===== src/rtl/npc_ctrl.sv =====
// Next-PC sequencer: redirect arbitration, EPC/cause/EXL, exception drain/vector.
// Optional NPC_CTRL_PERF_EN adds saturating stall_cnt / redirect_cnt outputs.
module npc_ctrl #(
    parameter logic [31:0] HANDLER_ADDR    = 32'h0000_1000,
    parameter int          DRAIN_CYCLES    = 2,
    parameter int          LU_STALL_CYCLES = 1
) (
    input  logic        clk,
    input  logic        rst_n,
    input  logic [31:0] id_pc,
    input  logic        br_taken,
    input  logic        jump,
    input  logic        jr,
    input  logic        eret,
    input  logic        load_use,
    input  logic        exc_req,
    input  logic [4:0]  exc_code,
    input  logic        int_req,
    output logic [2:0]  npc_sel,
    output logic        pc_we,
    output logic        if_id_flush,
    output logic        id_ex_flush,
    output logic [31:0] epc,
    output logic [4:0]  cause,
    output logic        exl,
    output logic        busy
`ifdef NPC_CTRL_PERF_EN
    ,
    output logic [15:0] stall_cnt,
    output logic [15:0] redirect_cnt
`endif
);

    localparam logic [2:0] SEL_SEQ     = 3'd0;
    localparam logic [2:0] SEL_HOLD    = 3'd1;
    localparam logic [2:0] SEL_BRANCH  = 3'd2;
    localparam logic [2:0] SEL_JUMP    = 3'd3;
    localparam logic [2:0] SEL_JR      = 3'd4;
    localparam logic [2:0] SEL_EPC     = 3'd5;
    localparam logic [2:0] SEL_HANDLER = 3'd6;

    localparam logic [2:0] DRAIN_INIT = 3'(DRAIN_CYCLES - 1);
    localparam logic [2:0] LU_INIT    =
        3'((LU_STALL_CYCLES > 1) ? (LU_STALL_CYCLES - 2) : 0);

    typedef enum logic [1:0] {
        S_RUN,
        S_STALL,
        S_DRAIN,
        S_VECTOR
    } state_e;

    state_e      state_q, state_d;
    logic [2:0]  cnt_q, cnt_d;
    logic [31:0] epc_q, epc_d;
    logic [4:0]  cause_q, cause_d;
    logic        exl_q, exl_d;

    always_ff @(posedge clk or negedge rst_n) begin
        if (!rst_n) begin
            state_q <= S_RUN;
            cnt_q   <= 3'd0;
            epc_q   <= 32'd0;
            cause_q <= 5'd0;
            exl_q   <= 1'b0;
        end else begin
            state_q <= state_d;
            cnt_q   <= cnt_d;
            epc_q   <= epc_d;
            cause_q <= cause_d;
            exl_q   <= exl_d;
        end
    end

    always_comb begin
        state_d     = state_q;
        cnt_d       = cnt_q;
        epc_d       = epc_q;
        cause_d     = cause_q;
        exl_d       = exl_q;
        npc_sel     = SEL_SEQ;
        pc_we       = 1'b1;
        if_id_flush = 1'b0;
        id_ex_flush = 1'b0;
        unique case (state_q)
            S_RUN: begin
                priority case (1'b1)
                    exc_req && !exl_q,
                    int_req && !exl_q: begin
                        epc_d       = id_pc;
                        cause_d     = (exc_req && !exl_q) ? exc_code : 5'd0;
                        exl_d       = 1'b1;
                        pc_we       = 1'b0;
                        if_id_flush = 1'b1;
                        id_ex_flush = 1'b1;
                        state_d     = S_DRAIN;
                        cnt_d       = DRAIN_INIT;
                    end
                    eret && exl_q: begin
                        npc_sel     = SEL_EPC;
                        if_id_flush = 1'b1;
                        exl_d       = 1'b0;
                    end
                    eret: ;
                    // Redirects under load_use are dropped; ID re-issues them after the bubble
                    load_use: begin
                        npc_sel     = SEL_HOLD;
                        pc_we       = 1'b0;
                        id_ex_flush = 1'b1;
                        if (LU_STALL_CYCLES > 1) begin
                            state_d = S_STALL;
                            cnt_d   = LU_INIT;
                        end
                    end
                    jr: begin
                        npc_sel     = SEL_JR;
                        if_id_flush = 1'b1;
                    end
                    jump: begin
                        npc_sel     = SEL_JUMP;
                        if_id_flush = 1'b1;
                    end
                    br_taken: begin
                        npc_sel     = SEL_BRANCH;
                        if_id_flush = 1'b1;
                    end
                    default: ;
                endcase
            end
            S_STALL: begin
                npc_sel     = SEL_HOLD;
                pc_we       = 1'b0;
                id_ex_flush = 1'b1;
                if (cnt_q == 3'd0) state_d = S_RUN;
                else               cnt_d   = cnt_q - 3'd1;
            end
            S_DRAIN: begin
                npc_sel     = SEL_HOLD;
                pc_we       = 1'b0;
                if_id_flush = 1'b1;
                id_ex_flush = 1'b1;
                if (cnt_q == 3'd0) state_d = S_VECTOR;
                else               cnt_d   = cnt_q - 3'd1;
            end
            S_VECTOR: begin
                npc_sel     = SEL_HANDLER;
                if_id_flush = 1'b1;
                state_d     = S_RUN;
            end
            default: state_d = S_RUN;
        endcase
    end

    assign epc   = epc_q;
    assign cause = cause_q;
    assign exl   = exl_q;
    assign busy  = (state_q != S_RUN);

    logic [31:0] unused_handler;
    assign unused_handler = HANDLER_ADDR;

`ifdef NPC_CTRL_PERF_EN
    logic [15:0] stall_q;
    logic [15:0] redir_q;
    logic        redirect;

    assign redirect = npc_sel inside {SEL_BRANCH, SEL_JUMP, SEL_JR,
                                      SEL_EPC, SEL_HANDLER};

    always_ff @(posedge clk or negedge rst_n) begin
        if (!rst_n) begin
            stall_q <= 16'd0;
            redir_q <= 16'd0;
        end else begin
            if (!pc_we && stall_q != 16'hFFFF)
                stall_q <= stall_q + 16'd1;
            if (redirect && redir_q != 16'hFFFF)
                redir_q <= redir_q + 16'd1;
        end
    end

    assign stall_cnt    = stall_q;
    assign redirect_cnt = redir_q;
`endif

endmodule


===== config.mk =====
export PLATFORM = asap7
export DESIGN_NAME = npc_ctrl
export DESIGN_NICKNAME = d
export VERILOG_FILES = /design/src/rtl/npc_ctrl.sv
export SDC_FILE = /design/constraint.sdc
export NUM_CORES = 1
export LEC_CHECK = 0
export BUFFER_PORTS_ARGS = -buffer_cell BUFx4_ASAP7_75t_R
export CAP_MARGIN = 30
export CORE_UTILIZATION = 45
export CORNER = BC
export CTS_CLUSTER_SIZE = 14
export DETAILED_ROUTE_END_ITERATION = 16
export MAX_ROUTING_LAYER = M5
export PLACE_DENSITY = 0.74
export SYNTH_ARGS = -nofsm -noshare
export SYNTH_HDL_FRONTEND = slang
export SYNTH_SLANG_ARGS = --single-unit

===== constraint.sdc =====
# times in ps, capacitances in fF
create_clock -name clk -period 160 [get_ports clk]
set_input_delay 32 -clock clk [delete_from_list [all_inputs] [get_ports clk]]
set_output_delay 32 -clock clk [all_outputs]
set_load 0.5 [all_outputs]

Yosys cells after proc, flatten, opt, wreduce, memory -nomap -nowiden
Index checks and enable logic that the tools add are counted.
- register bits after elaboration: 43
- bits of input ports: 46
- output and inout port bits: 45
- word-level logic and storage cells: 65
- add/sub/neg operators: 1
- equal/unequal tests: 7
- muxes and demuxes: 36
- reductions and logical operators: 16
- operator list (kind ; count):
    3-bit two-way mux ; 8
    1-bit two-way mux ; 17
    3-bit one-hot mux with 3 select lines ; 1
    2-bit two-way mux ; 4
    2-bit one-hot mux with 4 select lines ; 1
    2-bit != test, second input constant ; 3
    1-bit one-hot mux with 2 select lines ; 3
    3-bit one-hot mux with 2 select lines ; 1
    3-bit AND reduction ; 2
    2-bit nonzero test ; 3
    2-bit OR reduction ; 3
    5-bit two-way mux ; 1
    2-bit equality test, second input constant ; 2
    2-bit AND reduction ; 2
    1-bit logical AND ; 3
    3-bit zero test ; 1
    3-bit by 1-bit subtractor with 3-bit output, second input constant ; 1
    2-bit by 1-bit equality test with 1-bit output, second input constant ; 1
    2-bit zero test ; 1
    2-bit by 1-bit != test with 1-bit output, second input constant ; 1
    1-bit zero test ; 1

Depth between registers and ports, before layout
Gate-level depths: netlist of run 1.
- depth after elaboration: 8
- gate-level depth with buffers: 6

Worst setup path after synthesis of run 1
OpenSTA, ideal clock, no wires.
- path kind: register to output
- from: register exl_q (netlist: exl)
- to: output id_ex_flush
- arrival time: 130.4 ps
- required time: 128.0 ps
- path slack: -2.4 ps
- cell stages (with the launch flop): 5
- buffers on the path: 0
- cells stage by stage: DFFASRHQNx1 > OA21x2 > OR2x2 > AO21x1 > AND2x2
- cells in the longest elaborated chain, start to end: 5
- elaborated cells between the ends (all ways): 8
- classes of those cells: mux (3); reduce/logical (5)
- ends and longest elaborated chain (item ; line ; text):
    start: declaration ; 57 ; logic exl_q, exl_d;
    start signal: assignment ; 71 ; exl_q <= exl_d;
    1-bit zero test ; 88, 89 ;
    1-bit logical AND, on equally long branches ; 88, 89 ;
    2-bit OR reduction ; 87 ; priority case (1'b1)
    1-bit two-way mux * ; 87 ;
    1-bit one-hot mux with 2 select lines * ; 85 ; unique case (state_q)
    end: declaration ; 22 ; output logic id_ex_flush,
Every way passes the cells marked *; elsewhere a longest branch is shown, timed or not.

Worst setup path in the final report of run 1
Ends and elaborated chain as after synthesis.

==> run metrics, run 1 <==
startpoint of the worst-slack reg-to-reg timing path=state_q[1]; post-synthesis cell area=30.0 um2; post-route clock skew=3.36 ps; post-route fraction of the period consumed by the critical path=130%; CP startpoint kind=register; Pleak=28.6 nW; Yosys reg bits=43; setup repair after global routing missed its margin=true; min setup slack post-route=-48.4 ps; ANT nets after route=0; violated checks=setup timing; critical path peak fanout=3; count of endpoints failing setup in the final report=48; total of max-cap violations=0; pin slew with the least headroom to its limit=88.9 ps; PD cells=51900 nW/um2; Max VDD drop=14200 uV; Worst Path Required=128 ps; Total Nets Final=425; worst slew slack as a fraction of its limit=72.2%; quantity of I/O buffers inserted on ports=90; Highest Clock Rate=4.80 GHz; CTS Buffer Depth=2; Worst-Skew Late Latency=39 ps; result of the run=finished, violations left; count of routing violations after the opening detailed-route iteration=18; type of the tightest min-delay check=in2reg; grt total ovfl=0; share of async-settable or async-resettable flops after synthesis=100%; starting utilization of the core area=47.4%; TritonCTS clock tree=built; die extent in y=10.2 um; Yosys Warn Count=1; fillers=338; H-tree depth=2; Hold Fails Final Rpt=0; total wire length=751 um; total DRC errors in the routed layout=0; Die Footprint=103 um2; Core Box Area=63.4 um2; Util after Layout=77.4%; length of the first detailed-routing pass in iterations=3; Avg Inst Size Synth=0.145 um2; Critical Path Sink Type=primary output; routed length per instance=1.71 um; final weighted congestion in routability-driven placement=0.560; post-synthesis sequential area ratio=54.2%; Hold Crit Start=exc_code[2]; die span in x=10.2 um; Most used DFF post-synth=DFFASRHQNx1_ASAP7_75t_R; count of inserted antenna diode cells=0; Clock Sink Count=43; global-route wire length before repair=1.07 mm; post-synth cell types=27; half-perimeter wire length after placement=494 um; # rows=29; number of pins with negative max-slew slack in the final report=0; cell count after synthesis=207; CTS buffer count=5; GRT Total Usage=10.8%; layout overhead on the synthesized area=63.3%; Root Buffer Master=BUFx2_ASAP7_75t_R; Via-to-Cell Ratio=5.74; count of pins on the block boundary=91; worst setup path start=exl; worst path arrival time=176 ps; number of global-route vias before repair=2307; maximum number of pins on one net before global-route repair=44; kind of critical path=reg2out; vias after detailed routing=2515; share of cells above drive strength 1=58.7%; clock input transition at the sequential cells of the worst setup and hold paths=28 ps; worst hold slack=6.19 ps; post-layout min period=208 ps
-- power breakdown --
part	switching [mW]	leakage (nW)	internal, mW
Sequential	0.0701	4.85	0.642
Clock	0.128	0.533	0.100
Combinational	0.579	23.2	1.03
-- sequential cells by signal (all words and copies together) (netlist names) --
name	flops
state_q	2
cnt_q	3
exl	1
cause	5
epc	32
-- metrics by stage --
| stage | TNS [ps] | instance area (um2) | cells | worst slack, ps | power, mW |
|---|---|---|---|---|---|
| 2_1_floorplan | -1.90 | 32.0 | 249 | -1.90 | 1.46 |
| 3_3_place_gp | -304 | 43.2 | 401 | -10.2 | 1.95 |
| 3_5_place_dp | -340 | 43.2 | 401 | -10.2 | 1.96 |
| 4_1_cts | -1220 | 45.1 | 418 | -48.7 | 2.29 |
| 5_1_grt | -1371 | 49.1 | 438 | -56.1 | 2.63 |
| 6_report | -1146 | 49.1 | 438 | -48.4 | 2.55 |
-- worst max-delay path, stage by stage, from the launching register on --
cell,delay (ps)
DFFASRHQNx1_ASAP7_75t_R,49
OA21x2_ASAP7_75t_R,19
OR2x2_ASAP7_75t_R,20
AO21x1_ASAP7_75t_R,20
AND2x2_ASAP7_75t_R,17
BUFx6f_ASAP7_75t_R,11
-- path summary, 6_finish.rpt --
kind                                to  slack [ps]  depth (start not counted)
max                        id_ex_flush         -48                          5
min                           cause[2]           6                          2
max reg2reg                    epc[18]         -26                          7
min reg2reg                    epc[20]          48                          2
max in group asynchronous      epc[18]         122                          2
min in group asynchronous       epc[4]          10                          2
-- cells by family after synthesis --
group                    after synthesis  synth area share (%)
AO/OA/AOI/OAI                         51                  18.1
adder cells (fa/ha/maj)                1                 0.437
buffers and inverters                 57                  10.4
flip-flops                            43                  54.2
other                                  1                 0.146
AND/OR/NAND/NOR                       54                  16.7
-- cell type report --
cell class	count	area, um2	area share, %
inverters	47	2.08	4.25
repair buffers	128	13.7	27.9
clock buffers	8	0.744	1.52
multi-input cells	111	12.7	25.8
well taps	58	1.69	3.45
tie cells	43	1.88	3.83
flip-flops and latches	43	16.3	33.2
-- metal layers --
metal	GRT usage, %	wire, um	vias to the layer above
M5	2.60	31	0
M2	19.9	290	1326
M7	-	0	-
M4	3.83	94	39
M3	14.7	335	200
M1	-	-	950
M6	-	0	0
-- Yosys cell counts, types with 2 or more instances --
cell	count	area share [%]
AND2x2_ASAP7_75t_R	32	9.3
AND3x1_ASAP7_75t_R	3	0.87
AND4x1_ASAP7_75t_R	2	0.68
AO21x1_ASAP7_75t_R	6	1.7
AO21x2_ASAP7_75t_R	29	9.8
AO22x1_ASAP7_75t_R	6	2.6
BUFx3_ASAP7_75t_R	5	1.5
BUFx6f_ASAP7_75t_R	3	1.5
DFFASRHQNx1_ASAP7_75t_R	43	54
INVx1_ASAP7_75t_R	47	6.8
NAND2x1_ASAP7_75t_R	5	1.5
OA21x2_ASAP7_75t_R	6	2.0
OR2x2_ASAP7_75t_R	3	0.87
OR3x1_ASAP7_75t_R	4	1.2
-- placed cells by master, fill, tap and decap left out, drive strengths merged, types with 2 or more instances in the layout --
cell	synthesis	layout
BUF	10	136
TIEHI	1	43
AO22	6	6
NAND2	6	6
DFFASRHQN	43	43
OA21	6	6
OR2	3	3
AND2	32	32
OR3	4	4
AND4	2	2
INV	47	47
AO21	35	35
AND3	4	9
-- what timing repair did --
action                     in CTS  in global routing
setup buffers                   7                 16
gates cloned                    2                  6
gates resized for setup        18                 49
setup endpoints to repair      45                 49
hold buffers                    0                  1
pin swaps                      10                 36
hold endpoints to repair        0                  1
Note: power is estimated with default switching activity, not from simulation.
==> run 2, diff against run 1 <==
--- a/config.mk
+++ b/config.mk
@@ -5,14 +5,15 @@
 export SDC_FILE = /design/constraint.sdc
 export NUM_CORES = 1
 export LEC_CHECK = 0
+export ABC_AREA = 1
 export BUFFER_PORTS_ARGS = -buffer_cell BUFx4_ASAP7_75t_R
 export CAP_MARGIN = 30
-export CORE_UTILIZATION = 45
+export CORE_UTILIZATION = 46
 export CORNER = BC
 export CTS_CLUSTER_SIZE = 14
 export DETAILED_ROUTE_END_ITERATION = 16
 export MAX_ROUTING_LAYER = M5
-export PLACE_DENSITY = 0.74
+export PLACE_DENSITY = 0.75
 export SYNTH_ARGS = -nofsm -noshare
 export SYNTH_HDL_FRONTEND = slang
 export SYNTH_SLANG_ARGS = --single-unit
==> run 2 against run 1 <==
Against the previous run:
- the flow still finishes with violations (setup timing)
- core utilization grew 0.12 points
- fmax grew 3.6%
- global-route usage grew 0.14 points
- power grew 20%
- register-to-register slack is essentially flat
- critical path depth shrank 1
- sequential share of layout area shrank 1.6 points
- synthesized cell count grew 9.2%
- largest cell class unchanged
==> run metrics, run 2 <==
Root Buffer Master=BUFx2_ASAP7_75t_R; total area of multi-input combinational cells=13.4 um2; Avg Inst Size Synth=0.138 um2; CP startpoint kind=register; post-synthesis cell type with the largest combined area=DFFASRHQNx1_ASAP7_75t_R; length of routed M3 wiring=355 um; PD cells=59200 nW/um2; total of max-cap violations=0; M2 WL=217 um; post-synthesis cell area=31.2 um2; area of all placed cells without fillers=51.5 um2; violated checks=setup timing; half-perimeter wire length after placement=486 um; share of the synthesized area in compound gates (AO/OA/AOI/OAI)=17.7%; quantity of I/O buffers inserted on ports=90; TritonCTS clock tree=built; CTS buffer count=5; post-synthesis sequential area ratio=52.2%; biggest area contributors in the synthesized netlist=DFFASRHQNx1_ASAP7_75t_R, NOR2x1_ASAP7_75t_R, AO21x1_ASAP7_75t_R; register-to-register path setup slack=-27 ps; H-tree depth=2; maximum number of pins on one net before global-route repair=44; depth of the worst hold-timing path=2; CTS Buffer Depth=2; startpoint of the worst-slack reg-to-reg timing path=exl; cell count after synthesis=226; xor and xnor area share after synthesis=1.54%; count of inserted antenna diode cells=0; Register Area=16.3 um2; fillers=329; starting utilization of the core area=47.0%; global-route wire length before repair=1.10 mm; length of the first detailed-routing pass in iterations=3; # rows=30; die span in x=10.2 um; share of async-settable or async-resettable flops after synthesis=100%; fraction of power spent switching nets=36.3%; Adder-Cell Fraction of Synth Area=0%; setup_tns=-1070 ps; result of the run=finished, violations left; number of global-route vias before repair=2526; Critical Path Sink Type=primary output; simple-gate portion of the synthesized area=17.6%; post-synth cell types=22; Core Box Area=66.5 um2; main combinational cell family by area after synthesis=compound AO/OA/AOI/OAI gates; Total Nets Final=441; worst path arrival time=169 ps; post-route fraction of the period consumed by the critical path=126%; total cell area at the placement stage=44.3 um2; Util after Layout=77.5%; min setup slack post-route=-41.1 ps; total wire length=703 um; worst slew slack as a fraction of its limit=74.3%; commonest cells after routing, fill and taps aside=BUFx4_ASAP7_75t_R, INVx1_ASAP7_75t_R, DFFASRHQNx1_ASAP7_75t_R, TIEHIx1_ASAP7_75t_R, AO21x1_ASAP7_75t_R; leading cell types by count after synthesis=INVx1_ASAP7_75t_R, DFFASRHQNx1_ASAP7_75t_R, NOR2x1_ASAP7_75t_R; Hold Crit Endpoint=epc[25]; Hold Crit Start=id_pc[25]; worst setup path start=state_q[0]; pre-CTS setup slack=-22.0 ps; Worst Path Required=128 ps; most common library cell in the layout ignoring fill and taps=BUFx4_ASAP7_75t_R; switching power summed over all nets=1.11 mW; sum of M4 wire segment lengths after detailed routing=64 um; pin slew with the least headroom to its limit=82.2 ps; critical path peak fanout=4; post-layout min period=201 ps; setup repair after global routing missed its margin=true; number of pins with negative max-slew slack in the final report=0; type of the tightest min-delay check=in2reg; count of endpoints failing setup in the final report=48; Die Footprint=105 um2; Yosys Warn Count=1; Max VDD drop=13700 uV; kind of critical path=reg2out; count of pins on the block boundary=91; grt total ovfl=0; layout overhead on the synthesized area=64.9%; most repeated cell in the gate-level netlist after synthesis=INVx1_ASAP7_75t_R; total DRC errors in the routed layout=0; Int Power=1.94 mW; count of routing violations after the opening detailed-route iteration=42; portion of total power attributed to sequential cells=29.7%; Via-to-Cell Ratio=5.47; final weighted congestion in routability-driven placement=0.556; clock input transition at the sequential cells of the worst setup and hold paths=30 ps; FF-to-FF End=epc[15]; post-route clock skew=3.49 ps; reg2reg path depth=9; Worst-Skew Late Latency=40 ps; Clock Sink Count=43; GRT Total Usage=11.0%; share of cells above drive strength 1=46.0%; Comb pwr share=62.8%; die extent in y=10.2 um; max reg flops=32; top cell type's share of synthesized area=52.2%; Hold Fails Final Rpt=0; Pwr Total=3.05 mW; ANT nets after route=0; proportion of power drawn by the clock network=7.5%; routed length per instance=1.54 um; Most used DFF post-synth=DFFASRHQNx1_ASAP7_75t_R; Pleak=27.8 nW; Highest Clock Rate=4.97 GHz; Yosys reg bits=43; vias after detailed routing=2493
## run 2: worst max path at each step
stage / endpoint / depth (start not counted)
finish: npc_sel[0] / 4
global route: if_id_flush / 7
CTS: npc_sel[0] / 4
detailed placement: id_ex_flush / 6
global placement: id_ex_flush / 6
floorplan: epc[0] / 5
## run 2: kinds of logic after synthesis
group	Yosys count
AOI/OAI and AO/OA	55
xor gates and xnor gates	3
and+or+nand+nor	57
other	1
buffers and inverters	67
DFF	43
## run 2: metrics by stage
| stage | hold slack [ps] | instances |
|---|---|---|
| 2_1_floorplan | 15.1 | 268 |
| 3_3_place_gp | 38.8 | 419 |
| 3_5_place_dp | 39.2 | 419 |
| 4_1_cts | 0.802 | 453 |
| 5_1_grt | 2.69 | 456 |
| 6_report | 4.37 | 456 |
## run 2: final cells by class
type                       count  share of cell area (%)
sequential                    43                    31.6
timing repair buffer         130                    28.6
multi-input combinational    115                    26.1
inverter                      57                    5.15
tie                           43                    3.65
tap                           60                    3.40
clock buffer                   7                    1.30
clock inverter                 1                   0.170
## run 2: routing by layer
layer	share of wire [%]	track usage, %	vias to the layer above
M3	50	17.5	167
M2	31	16.4	1288
M4	9.1	2.60	65
M7	0	-	-
M1	-	-	973
M5	9.2	4.75	0
M6	0	-	0
## run 2: power groups by stage
stage | clock [mW] | sequential (mW) | combinational (mW)
floorplan | 0 | 0.848 | 0.900
global placement | 0 | 0.868 | 1.41
detailed placement | 0 | 0.871 | 1.42
CTS | 0.234 | 0.894 | 1.86
global route | 0.242 | 0.920 | 1.99
finish | 0.229 | 0.906 | 1.91
## run 2: worst max-delay path, stage by stage (launching register included)
cell and delay [ps]:
DFFASRHQNx1_ASAP7_75t_R 54, BUFx3_ASAP7_75t_R 23, XOR2x2_ASAP7_75t_R 27, AO21x1_ASAP7_75t_R 13
BUFx4f_ASAP7_75t_R 12
## run 2: timing repair
item / CTS / global route
setup buffers: 17 / 2
endpoints found under the setup margin: 46 / 50
endpoints found under the hold margin: 0 / 10
cloned: 9 / 0
hold buffers: 0 / 1
gates resized for setup: 68 / 11
pin swaps: 15 / 5
==> run 3, diff against run 2 <==
--- a/config.mk
+++ b/config.mk
@@ -12,6 +12,7 @@
 export CORNER = BC
 export CTS_CLUSTER_SIZE = 14
 export DETAILED_ROUTE_END_ITERATION = 16
+export HOLD_SLACK_MARGIN = 12.0
 export MAX_ROUTING_LAYER = M5
 export PLACE_DENSITY = 0.75
 export SYNTH_ARGS = -nofsm -noshare
==> run 3 against run 2 <==
Against the previous run:
- the run still ends with setup timing unresolved
- sequential cell count unchanged
- first-iteration DRC count shrank 12%
- clock power barely moved
- count of clock-buffer cells in the layout is the same
- register-to-register slack worse by 2 ps
- largest cell class is now buffers
- critical path depth did not move
- highest routed layer unchanged
==> run metrics, run 3 (synthesis gave the netlist of run 2 again) <==
type of the tightest min-delay check=in2reg; fraction of power spent switching nets=36.4%; register-to-register path setup slack=-29 ps; Worst Path Required=128 ps; # rows=30; switching power summed over all nets=1.12 mW; Max VDD drop=14300 uV; TritonCTS clock tree=built; Int Power=1.96 mW; half-perimeter wire length after placement=486 um; M2 WL=233 um; proportion of power drawn by the clock network=7.5%; total DRC errors in the routed layout=0; number of pins with negative max-slew slack in the final report=0; total of max-cap violations=0; critical path peak fanout=4; Clock Sink Count=43; pin slew with the least headroom to its limit=77.9 ps; sum of M4 wire segment lengths after detailed routing=62 um; Via-to-Cell Ratio=5.38; Critical Path Sink Type=primary output; CTS buffer count=5; Total Nets Final=480; starting utilization of the core area=47.0%; FF-to-FF End=epc[12]; commonest cells after routing, fill and taps aside=BUFx4_ASAP7_75t_R, INVx1_ASAP7_75t_R, BUFx2_ASAP7_75t_R, DFFASRHQNx1_ASAP7_75t_R, TIEHIx1_ASAP7_75t_R; CTS Buffer Depth=2; PD cells=56800 nW/um2; clock input transition at the sequential cells of the worst setup and hold paths=30 ps; die span in x=10.2 um; post-route clock skew=4.03 ps; vias after detailed routing=2663; result of the run=finished, violations left; portion of total power attributed to sequential cells=29.4%; Hold Crit Endpoint=epc[29]; layout overhead on the synthesized area=74.1%; length of the first detailed-routing pass in iterations=4; Pleak=29.5 nW; maximum number of pins on one net before global-route repair=44; final weighted congestion in routability-driven placement=0.556; Hold Crit Start=id_pc[29]; kind of critical path=reg2out; quantity of I/O buffers inserted on ports=90; worst path arrival time=170 ps; count of pins on the block boundary=91; ANT nets after route=0; fillers=292; Highest Clock Rate=4.95 GHz; area of all placed cells without fillers=54.4 um2; die extent in y=10.2 um; grt total ovfl=0; Core Box Area=66.5 um2; depth of the worst hold-timing path=3; length of routed M3 wiring=415 um; setup repair after global routing missed its margin=true; CP startpoint kind=register; share of cells above drive strength 1=50.8%; total cell area at the placement stage=44.3 um2; most common library cell in the layout ignoring fill and taps=BUFx4_ASAP7_75t_R; worst hold slack=16.5 ps; Die Footprint=105 um2; startpoint of the worst-slack reg-to-reg timing path=exl; total wire length=779 um; global-route wire length before repair=1.22 mm; GRT Total Usage=12.2%; worst slew slack as a fraction of its limit=75.7%; number of global-route vias before repair=2758; Pwr Total=3.09 mW; post-layout min period=202 ps; Root Buffer Master=BUFx2_ASAP7_75t_R; post-route fraction of the period consumed by the critical path=126%; Comb pwr share=63.1%; Worst-Skew Late Latency=40 ps; count of routing violations after the opening detailed-route iteration=37; reg2reg path depth=9; count of endpoints failing setup in the final report=48; routed length per instance=1.57 um; max reg flops=32; count of inserted antenna diode cells=0; H-tree depth=2; Hold Fails Final Rpt=0; violated checks=setup timing; min setup slack post-route=-42.1 ps
==> run 3: worst max-delay path, cell delays in order, from the launching register on <==
cell and delay (ps):
DFFASRHQNx1_ASAP7_75t_R 54, BUFx3_ASAP7_75t_R 23, XOR2x2_ASAP7_75t_R 27, AO21x1_ASAP7_75t_R 13, BUFx4f_ASAP7_75t_R 12
==> run 3: worst max path at each step <==
stage,end,from
2_1_floorplan,epc[0],exl
3_3_place_gp,id_ex_flush,exl
3_5_place_dp,id_ex_flush,exl
4_1_cts,npc_sel[0],state_q[0]
5_1_grt,if_id_flush,exl
6_report,npc_sel[0],state_q[0]
==> run 3: power by group through the flow <==
stage	clock [mW]	sequential [mW]	combinational [mW]
floorplan	0	0.848	0.900
global placement	0	0.868	1.41
detailed placement	0	0.871	1.42
CTS	0.234	0.894	1.88
global route	0.242	0.920	2.03
finish	0.231	0.907	1.95
==> run 3: cell type report <==
class,instances,area (um2),share of cell area (%)
Tap cell,60,1.75,3.22
Tie cell,43,1.88,3.46
Inverter,57,2.65,4.88
Clock inverter,1,0.0875,0.161
Sequential cell,43,16.3,30.0
Multi-Input combinational cell,115,13.4,24.7
Clock buffer,7,0.671,1.23
Timing Repair Buffer,169,17.6,32.4
==> run 3: routing by layer <==
layer	vias to the layer above	part of all wire, %	track usage [%]
M3	163	53	21.0
M2	1382	30	17.2
M1	1051	-	-
M5	0	8.7	4.84
M6	0	0	-
M7	-	0	-
M4	67	8.0	2.60
==> run 3: repair_timing <==
action | in CTS | in global routing
endpoints found under the setup margin | 46 | 50
setup buffers | 17 | 3
hold buffers | 38 | 1
pin swaps | 15 | 4
gates cloned | 9 | 0
hold endpoints to repair | 80 | 8
gates resized for setup | 68 | 11
==> run 3: per-stage QoR <==
| stage | cells | util, % | setup slack [ps] | TNS, ps |
|---|---|---|---|---|
| global placement | 419 | 66.6 | -19.0 | -262 |
| CTS | 491 | 80.4 | -40.7 | -1040 |
| global route | 495 | 81.8 | -46.6 | -1373 |
| finish | 495 | 81.8 | -42.1 | -1099 |
| detailed placement | 419 | 66.6 | -22.0 | -358 |
| floorplan | 268 | - | 0.503 | 0 |
